**config.mk**
```make
export PLATFORM = asap7
export DESIGN_NAME = uart_rx_fifo
export DESIGN_NICKNAME = d
export VERILOG_FILES = /design/src/rtl/uart_rx_fifo.sv
export SDC_FILE = /design/constraint.sdc
export NUM_CORES = 1
export LEC_CHECK = 0
export ABC_AREA = 1
export BUFFER_PORTS_ARGS = -buffer_cell BUFx2_ASAP7_75t_R
export CORE_AREA = 3 3 21.3 21.5
export CORNER = TC
export CTS_BUF_LIST = BUFx8_ASAP7_75t_R
export CTS_CLUSTER_DIAMETER = 15
export DETAILED_ROUTE_END_ITERATION = 8
export DIE_AREA = 0 0 24.3 24.5
export PLACE_DENSITY = 0.54
export SYNTH_ARGS = -nofsm -noshare
export SYNTH_HDL_FRONTEND = slang
export SYNTH_SLANG_ARGS = --single-unit
export TNS_END_PERCENT = 100
```
**constraint.sdc**
```tcl
# times in ps, capacitances in fF
create_clock -name clk -period 734 [get_ports clk]
set_input_delay 36.7 -clock clk [delete_from_list [all_inputs] [get_ports clk]]
set_output_delay 36.7 -clock clk [all_outputs]
set_load 10 [all_outputs]
```
**src/rtl/uart_rx_fifo.sv**
```systemverilog
// Receive-side byte FIFO behind the UART receiver. Bytes are captured on each rising edge of rx_done.
// The head byte falls through to r_data, and overrun is a sticky flag for bytes dropped while full.
module uart_rx_fifo #(
  parameter int DATA_W = 8,
  parameter int ADDR_W = 4
) (
  input  logic              clk,
  input  logic              reset,
  input  logic [DATA_W-1:0] rx_dato_out,
  input  logic              rx_done,
  input  logic              rd,
  input  logic              clr_overrun,
  output logic [DATA_W-1:0] r_data,
  output logic              rx_empty,
  output logic              rx_full,
  output logic [ADDR_W:0]   count,
  output logic              overrun
);

  localparam int DEPTH = 2 ** ADDR_W;

  logic [DATA_W-1:0] mem_q [DEPTH];
  logic [ADDR_W-1:0] wr_ptr_q, rd_ptr_q;
  logic [ADDR_W:0]   count_q, count_d;
  logic              overrun_q, overrun_d;
  logic              rx_done_q;
  logic              push_req, push, pop, drop, empty, full;

  assign empty    = (count_q == '0);
  assign full     = (count_q == (ADDR_W + 1)'(DEPTH));
  assign push_req = rx_done & ~rx_done_q;
  assign pop      = rd & ~empty;
  // A pop in the same cycle frees a slot, so a full FIFO still accepts the byte.
  assign push     = push_req & (~full | pop);
  assign drop     = push_req & full & ~pop;

  always_comb begin
    count_d = count_q;
    unique case ({push, pop})
      2'b10:   count_d = count_q + 1'b1;
      2'b01:   count_d = count_q - 1'b1;
      default: count_d = count_q;
    endcase
    overrun_d = overrun_q;
    if (drop)             overrun_d = 1'b1;
    else if (clr_overrun) overrun_d = 1'b0;
  end

  // rx_done_q resets high so that an rx_done already asserted at release does not count as a new byte.
  always_ff @(posedge clk or posedge reset) begin
    if (reset) begin
      wr_ptr_q  <= '0;
      rd_ptr_q  <= '0;
      count_q   <= '0;
      overrun_q <= 1'b0;
      rx_done_q <= 1'b1;
    end else begin
      rx_done_q <= rx_done;
      if (push) wr_ptr_q <= wr_ptr_q + 1'b1;
      if (pop)  rd_ptr_q <= rd_ptr_q + 1'b1;
      count_q   <= count_d;
      overrun_q <= overrun_d;
    end
  end

  always_ff @(posedge clk) begin
    if (push) mem_q[wr_ptr_q] <= rx_dato_out;
  end

  assign r_data   = empty ? '0 : mem_q[rd_ptr_q];
  assign rx_empty = empty;
  assign rx_full  = full;
  assign count    = count_q;
  assign overrun  = overrun_q;

endmodule

```
**asap7_excerpts/config.mk**
```make
# Some lines of asap7/config.mk
# The design's config.mk overrides what is set with ?=.
export DONT_USE_CELLS          = *x1p*_ASAP7* *xp*_ASAP7*
export DONT_USE_CELLS          += SDF* ICG*
export IO_PLACER_H             ?= M4
export IO_PLACER_V             ?= M5
export PLACE_DENSITY ?= 0.60
export MIN_ROUTING_LAYER       ?= M2
export MIN_CLK_ROUTING_LAYER   ?= M4
export MAX_ROUTING_LAYER       ?= M7
```
**asap7_excerpts/tech.lef**
```lef
# Some lines of asap7/lef/asap7_tech_1x_201209.lef
LAYER M2
  TYPE ROUTING ;
  DIRECTION HORIZONTAL ;
  WIDTH 0.018 ;
  PITCH 0.045 0.036 ;
END M2
LAYER M3
  TYPE ROUTING ;
  DIRECTION VERTICAL ;
  PITCH 0.036 ;
  WIDTH 0.018 ;
END M3
LAYER M4
  TYPE ROUTING ;
  DIRECTION HORIZONTAL ;
  PITCH 0.048 ;
  WIDTH 0.024 ;
END M4
LAYER M5
  TYPE ROUTING ;
  DIRECTION VERTICAL ;
  PITCH 0.048 ;
  WIDTH 0.024 ;
END M5
LAYER M6
  TYPE ROUTING ;
  DIRECTION HORIZONTAL ;
  PITCH 0.064 ;
  WIDTH 0.032 ;
END M6
LAYER M7
  TYPE ROUTING ;
  DIRECTION VERTICAL ;
  PITCH 0.064 ;
  WIDTH 0.032 ;
  TYPE ROUTING ;
  DIRECTION VERTICAL ;
END M7
# Some lines of asap7/lef/asap7sc7p5t_28_R_1x_220121a.lef
SITE asap7sc7p5t
  CLASS CORE ;
  SIZE 0.054 BY 0.270 ;
END asap7sc7p5t
```
**asap7_excerpts/setRC.tcl**
```tcl
# Some lines of asap7/setRC.tcl
# kohm/um and fF/um, for estimates until the routed wires are extracted.
set_layer_rc -layer M2 -resistance 4.62311E-02 -capacitance 1.84542E-01
set_layer_rc -layer M3 -resistance 3.63251E-02 -capacitance 1.53955E-01
set_layer_rc -layer M4 -resistance 2.03083E-02 -capacitance 1.89434E-01
set_layer_rc -layer M5 -resistance 1.93005E-02 -capacitance 1.71593E-01
set_layer_rc -layer M6 -resistance 1.18619E-02 -capacitance 1.76146E-01
set_layer_rc -layer M7 -resistance 1.25311E-02 -capacitance 1.47030E-01
set_wire_rc -signal -resistance 3.23151E-02 -capacitance 1.73323E-01
set_wire_rc -clock -resistance 5.13971E-02 -capacitance 1.44549E-01
```
**asap7_excerpts/cells.lib**
```liberty
/* An excerpt, not the whole library; the values are those that the flow read. Cells: for some kinds
   of gate, the type with the most instances after synthesis. It also covers part of the worst setup
   path after synthesis. Some of that path's arcs have their delay table, in full. Where several
   tables fit an arc's edges, the slowest sets its delay; tables that set no delay on this path are
   left out. The other tables are samples, cut to their first index points. Units and nominal
   conditions, the same in each file, are given once. Everything else is left out. */
/* asap7/lib/NLDM/asap7sc7p5t_AO_RVT_TT_nldm_211120.lib.gz */
library (asap7sc7p5t_AO_RVT_TT_nldm_211120) {
  delay_model : table_lookup;
  capacitive_load_unit (1,ff);
  leakage_power_unit : "1pW";
  time_unit : "1ps";
  voltage_unit : "1V";
  nom_temperature : 25;
  nom_voltage : 0.7;
  operating_conditions (PVT_0P7V_25C) {
    process : 1;
    temperature : 25;
    voltage : 0.7;
  }
  cell (AO21x1_ASAP7_75t_R) {
    area : 0.08748;
    leakage_power () {
      value : 121.333;
    }
    pin (Y) {
      direction : output;
      function : "(A1 * A2) + (B)";
      max_capacitance : 46.08;
    }
    pin (A1) {
      direction : input;
      capacitance : 0.556025;
      rise_capacitance : 0.556025;
      fall_capacitance : 0.547479;
    }
    pin (A2) {
      direction : input;
      capacitance : 0.57002;
      rise_capacitance : 0.57002;
      fall_capacitance : 0.56961;
    }
    pin (B) {
      direction : input;
      capacitance : 0.570737;
      rise_capacitance : 0.56451;
      fall_capacitance : 0.570737;
    }
  }
}
/* asap7/lib/NLDM/asap7sc7p5t_INVBUF_RVT_TT_nldm_220122.lib.gz */
library (asap7sc7p5t_INVBUF_RVT_TT_nldm_211120) {
  lu_table_template (delay_template_7x7_x1) {
    variable_1 : input_net_transition;
    variable_2 : total_output_net_capacitance;
  }
  cell (INVx1_ASAP7_75t_R) {
    area : 0.04374;
    leakage_power () {
      value : 51.1588;
    }
    pin (Y) {
      direction : output;
      function : "!A";
      max_capacitance : 46.08;
      timing () {
        related_pin : "A";
        timing_sense : negative_unate;
        timing_type : combinational;
        cell_rise (delay_template_7x7_x1) {
          index_1 ("5, 10, 20, 40, 80, 160, 320");
          index_2 ("0.72, 1.44, 2.88, 5.76, 11.52, 23.04, 46.08");
          values ( \
            "6.90715, 9.84125, 15.5755, 26.9756, 49.6911, 95.0852, 185.841", \
            "8.69936, 11.6159, 17.3129, 28.738, 51.4415, 96.774, 187.526", \
            "11.5932, 15.2686, 21.1646, 32.4575, 55.0418, 100.506, 191.151", \
            "15.6899, 20.6986, 28.2361, 39.9619, 62.513, 107.798, 198.791", \
            "21.0838, 28.1233, 38.7407, 54.3196, 77.9532, 123.03, 213.516", \
            "28.5652, 38.3047, 53.061, 74.7708, 106.1, 154.007, 243.749", \
            "38.8422, 52.0426, 72.259, 102.852, 146.785, 210.057, 305.864" \
          );
        }
      }
    }
    pin (A) {
      direction : input;
      capacitance : 0.619928;
      rise_capacitance : 0.619928;
      fall_capacitance : 0.619647;
    }
  }
}
/* asap7/lib/NLDM/asap7sc7p5t_SEQ_RVT_TT_nldm_220123.lib */
library (asap7sc7p5t_SEQ_RVT_TT_nldm_220123) {
  power_lut_template (passive_power_template_7x1) {
    variable_1 : input_transition_time;
  }
  cell (DFFHQNx1_ASAP7_75t_R) {
    area : 0.2916;
    leakage_power () {
      value : 229.737;
    }
    pin (QN) {
      direction : output;
      function : "IQN";
      max_capacitance : 46.08;
    }
    pin (CLK) {
      direction : input;
      capacitance : 0.474736;
      rise_capacitance : 0.474467;
      fall_capacitance : 0.474736;
      internal_power () {
        when : "(!D * !QN)";
        fall_power (passive_power_template_7x1) {
          index_1 ("5, 10");
          values ( \
            "0.573837, 0.570405" \
          );
        }
      }
    }
    pin (D) {
      direction : input;
      capacitance : 0.558822;
      rise_capacitance : 0.558822;
      fall_capacitance : 0.555706;
    }
    ff (IQN,IQNN) {
      clocked_on : "CLK";
      next_state : "!D";
    }
  }
}
/* asap7/lib/NLDM/asap7sc7p5t_SIMPLE_RVT_TT_nldm_211120.lib.gz */
library (asap7sc7p5t_SIMPLE_RVT_TT_nldm_211120) {
  lu_table_template (delay_template_7x7_x1) {
    variable_1 : input_net_transition;
    variable_2 : total_output_net_capacitance;
  }
  cell (NAND2x2_ASAP7_75t_R) {
    area : 0.1458;
    pin (Y) {
      direction : output;
      function : "(!A) + (!B)";
      max_capacitance : 92.16;
      timing () {
        related_pin : "A";
        timing_sense : negative_unate;
        timing_type : combinational;
        cell_rise (delay_template_7x7_x1) {
          index_1 ("5, 10, 20, 40, 80, 160, 320");
          index_2 ("1.44, 2.88, 5.76, 11.52, 23.04, 46.08, 92.16");
          values ( \
            "10.308, 13.3441, 19.0595, 30.568, 53.4593, 99.1586, 190.513", \
            "12.0015, 14.9962, 20.89, 32.3737, 55.2773, 100.898, 192.259", \
            "15.6461, 18.69, 24.5359, 36.0475, 58.9927, 104.532, 195.885", \
            "21.1904, 25.2834, 32.0861, 43.7188, 66.3631, 112.205, 203.298", \
            "28.903, 34.6813, 43.8463, 58.3173, 81.7271, 126.992, 217.873", \
            "40.2223, 47.9293, 60.3941, 80.5302, 110.895, 157.637, 248.58", \
            "56.9282, 67.1518, 84.3181, 111.403, 153.341, 214.891, 310.729" \
          );
        }
      }
    }
    pin (A) {
      direction : input;
      capacitance : 1.92205;
      rise_capacitance : 1.92205;
      fall_capacitance : 1.84754;
    }
    pin (B) {
      direction : input;
      capacitance : 2.03952;
      rise_capacitance : 2.03814;
      fall_capacitance : 2.03952;
    }
  }
  cell (XOR2x2_ASAP7_75t_R) {
    area : 0.16038;
    pin (Y) {
      direction : output;
      function : "(A * !B) + (!A * B)";
      max_capacitance : 92.16;
      timing () {
        related_pin : "A";
        timing_sense : negative_unate;
        timing_type : combinational;
        when : "B";
        cell_rise (delay_template_7x7_x1) {
          index_1 ("5, 10, 20, 40, 80, 160, 320");
          index_2 ("1.44, 2.88, 5.76, 11.52, 23.04, 46.08, 92.16");
          values ( \
            "32.1664, 35.9781, 42.4961, 54.3811, 77.389, 123.055, 214.219", \
            "33.7981, 37.603, 44.1245, 56.008, 79.0165, 124.686, 215.851", \
            "37.0541, 40.8184, 47.3287, 59.2474, 82.2672, 127.932, 219.091", \
            "42.2355, 46.0374, 52.5525, 64.4496, 87.4534, 133.127, 224.293", \
            "49.7168, 53.4988, 60.0022, 71.8853, 94.9062, 140.581, 231.742", \
            "60.4818, 64.2792, 70.7983, 82.6947, 105.759, 151.316, 242.581", \
            "75.8531, 79.6903, 86.2592, 98.2232, 121.258, 166.924, 257.978" \
          );
        }
      }
    }
    pin (A) {
      direction : input;
      capacitance : 0.920837;
      rise_capacitance : 0.839147;
      fall_capacitance : 0.920837;
    }
    pin (B) {
      direction : input;
      capacitance : 0.972031;
      rise_capacitance : 0.972031;
      fall_capacitance : 0.964337;
    }
  }
}
```
Use of the excerpt's cells after synthesis
instances and area
  cell type         number  area of all instances (um^2)
  AO21x1            171     14.959
  DFFHQNx1          128     37.325
  INVx1             98      4.287
  XOR2x2            9       1.443
  NAND2x2           2       0.292
  other types (22)  477     57.256
  all cells         885     115.561

Slew, load and delay along the worst setup path after synthesis
OpenSTA, ideal clock, no wires.

launch
  kind = register to register
  clock arrival at the launching flip-flop = 0.0 ps

arc by arc
  cell type    arc        edges         input slew (ps)  fanout  load (fF)  arc delay (ps)
  DFFASRHQNx1  CLK to QN  rise to fall  0.0              2       2.47       62.9
  NAND2x2      A to Y     fall to rise  35.2             3       4.64       27.7
  NOR2x1       A to Y     rise to fall  32.1             3       2.48       23.8
  AOI21x1      A2 to Y    fall to rise  26.4             6       4.97       32.6
  NAND2x1      B to Y     rise to fall  52.8             2       1.15       16.5
  INVx1        A to Y     fall to rise  19.8             2       3.49       23.5
  FAx1         CI to CON  rise to fall  34.1             1       0.62       22.1
  INVx1        A to Y     fall to rise  42.1             3       3.01       29.3
  FAx1         CI to CON  rise to fall  35.5             2       1.60       29.2
  AOI21x1      B to Y     fall to rise  49.2             1       0.96       22.0
  NOR2x1       A to Y     rise to fall  28.4             1       0.92       16.4
  XOR2x2       A to Y     fall to rise  16.2             1       0.56       33.5

end of the path
  arrival time = 339.6 ps
  data required time = 714.2 ps
  slack = 374.6 ps

==> flow_metrics.env <==
export IMPL_status="finished clean"
export IMPL_cts_made_buffers=17
export IMPL_worst_pin_slew_ps=267
export IMPL_finalSetupTns_ps=0
export IMPL_drt_total_wl_mm=2.56
export IMPL_clk_latency_ps=65
export IMPL_yosysUniqueCellTypes=27
export IMPL_start_util_pct=35.0
export IMPL_antenna_cells=0
export IMPL_syn_cell_area_um2=116
export IMPL_worst_r2r_setup_slack_ps=292
export IMPL_power_leakage_nw=83.9
export IMPL_clk_pin_slew_ps=18
export IMPL_crit_fanout=34
export IMPL_dp_cells=1003
export IMPL_fin_nets=906
export IMPL_cts_tree="built"
export IMPL_io_pins=29
export IMPL_skew_ps=4.88
export IMPL_min_path_type="in2async"
export IMPL_crit_slowest_cell="INVx1"
export IMPL_hpwl_mm=1.66
export IMPL_irDropWorstVdd_mv=3.24
export IMPL_ant_nets=0
export IMPL_mostFrequentLayoutCells="AO21x1 (171), DFFHQNx1 (128), AOI21x1 (111), INVx1 (97), OAI21x1 (82)"
export IMPL_avgRoutedWirePerCell_um=2.47
export IMPL_crit_path_cell_trace="BUFx3 -> INVx1 -> AO21x1 -> AO21x1 -> AOI21x1 -> OAI21x1 -> AOI21x1 -> BUFx2"
export IMPL_grt_pass1_wl_mm=3.87
export IMPL_pwr_share_seq_pct=35.0
export IMPL_layout_min_cycle_time_ps=514
export IMPL_rows=67
export IMPL_timing_rr_start="count[2]$_DFFE_PP0P_"
export IMPL_tritoncts_num_sinks=143
export IMPL_route_detailed_drc=0
export IMPL_fmax_mhz=1940
export IMPL_cp_required_ps=697
export IMPL_hold_viol=0
export IMPL_clock_path_buffers=2
export IMPL_die_width_um=24.3
export IMPL_fp_dieArea_um2=595
export IMPL_avgViaCountPerCell=7.28
export IMPL_fin_crit_sh_pct=70.1
export IMPL_reg2reg_to="mem_q[4][5]$_DFFE_PP_"
export IMPL_worstRegToRegCells=8
export IMPL_root_buffer="BUFx8"
export IMPL_internal_power_mw=0.814
export IMPL_port_buffers=28
export IMPL_clockPowerShare_pct=12.6
export IMPL_fin_ws_ps=220
export IMPL_ys_seq_elements=143
export IMPL_crit_arrival_ps=477
export IMPL_die_height_um=24.5
export IMPL_pre_cts_slack_ps=290
export IMPL_maxSlewHeadroom_pct=16.7
export IMPL_power_frac_comb_pct=52.4
export IMPL_setup_viol=0
export IMPL_p_per_area_nw_per_um2=12200
export IMPL_p_sw_mw=0.663
export IMPL_drive_gt1_share_pct=11.1
export IMPL_yosys_warnings=1
export IMPL_drv_slew=0
export IMPL_vias=7553
export IMPL_synth_cells=885
export IMPL_nFillCells=1600
export IMPL_swShare_pct=44.9
export IMPL_first_pass_iters=4
export IMPL_drt_iter0_drc=154
export IMPL_layout_commonest_cell="AO21x1"
export IMPL_place_gp_congestion=0.546
export IMPL_path_class="reg2out"
export IMPL_synth_flop_cell="DFFHQNx1"
export IMPL_ys_seq_area_share_pct=37.2
export IMPL_overflow=0
export IMPL_crit_path_end_kind="output pin"
export IMPL_syn_avg_cell_area_um2=0.131
export IMPL_synthArstFlopShare_pct=10.5
export IMPL_grt_pass1_vias=6734
export IMPL_core_um2=330
export IMPL_grt_max_degree=66
export IMPL_area_delta_synth_final_pct=4.91
export IMPL_rsz0062_at_grt="no"
export IMPL_slowest_delay_ps=127
export IMPL_grt_usage_pct=5.22
export IMPL_startpoint_type="flip-flop"
export IMPL_cap_violations=0
export IMPL_ctsHtreeMaxLevel=4
export IMPL_layoutNonFillerInstCount=1038
[synthesized netlist by cell type (9+ instances only)]
cell	instances	share of area, %
NOR3x1	58	8.0
DFFHQNx1	128	32
INVx1	98	3.7
OAI21x1	82	8.3
NOR2x1	76	5.8
AOI21x1	111	11
BUFx3	9	0.68
XOR2x2	9	1.2
NAND2x1	46	3.5
AO21x1	171	13
BUFx2	47	3.0
DFFASRHQNx1	15	4.9
[repair_timing]
| item | in CTS | in global routing |
|---|---|---|
| setup buffers | 0 | 0 |
| resized for setup | 0 | 0 |
| hold endpoints to repair | 2 | 0 |
| hold buffers | 3 | 0 |
[layer usage]
layer	wire length, um	GRT usage, %
M2	1140	12.7
M3	1180	9.84
M4	168	1.30
M5	76	1.45
M6	0	0
M7	0	0
[kinds of logic after synthesis]
kind of cell	share of synthesized area, %
AO/OA/AOI/OAI	32.6
AND/OR/NAND/NOR	19.1
adder cells (fa/ha/maj)	0.353
buffers and inverters	9.45
flip-flops	37.2
XOR/XNOR	1.25
other	0.0379
[power groups by stage]
stage          Sequential, mW  Combinational, mW  Clock [mW]
5_1_grt                 0.523              0.816       0.196
4_1_cts                 0.516              0.780       0.189
3_3_place_gp            0.527              0.775           0
2_1_floorplan           0.505              0.709           0
3_5_place_dp            0.525              0.778           0
6_report                0.516              0.773       0.187
[registers in the layout (all words and copies together) (netlist names)]
register / flops
mem_q: 128
count: 5
rd_ptr_q: 4
wr_ptr_q: 4
overrun: 1
rx_done_q: 1
[per-stage QoR]
stage	util (%)	hold WS, ps	power, mW	instance area (um2)
2_1_floorplan	-	26.3	1.21	116
3_3_place_gp	35.4	44.3	1.30	117
3_5_place_dp	35.4	44.3	1.30	117
4_1_cts	36.7	0.127	1.49	121
5_1_grt	36.7	1.40	1.53	121
6_report	36.7	0.354	1.48	121
[critical path: cells and delay by family, from the launching register on]
kind                   cells  cell delay (ps)
buffers and inverters      3              223
AOI/OAI and AO/OA          5              125
DFF                        1               55
[worst max-delay path by stage]
stage / to / from / slack (ps) / cells past startpoint
floorplan: count[3]$_DFFE_PP0P_ / count[2]$_DFFE_PP0P_ / 375 / 11
global placement: r_data[6] / rd_ptr_q[1]$_DFFE_PP0P_ / 293 / 8
detailed placement: r_data[6] / rd_ptr_q[1]$_DFFE_PP0P_ / 290 / 8
CTS: r_data[6] / rd_ptr_q[1]$_DFFE_PP0P_ / 217 / 8
global route: r_data[3] / rd_ptr_q[1]$_DFFE_PP0P_ / 198 / 8
finish: r_data[6] / rd_ptr_q[1]$_DFFE_PP0P_ / 220 / 8
[layout make-up]
cell class                      count  area [um2]  area share, %
Clock buffer                       18        3.15           2.60
Clock inverter                     14        1.14          0.938
Inverter                          103        4.59           3.79
Multi-Input combinational cell    570        61.6           50.8
Sequential cell                   143        43.0           35.5
Tap cell                          134        3.91           3.22
Tie cell                           15       0.656          0.541
Timing Repair Buffer               41        3.19           2.63
Note: power is estimated with default switching activity, not from simulation.
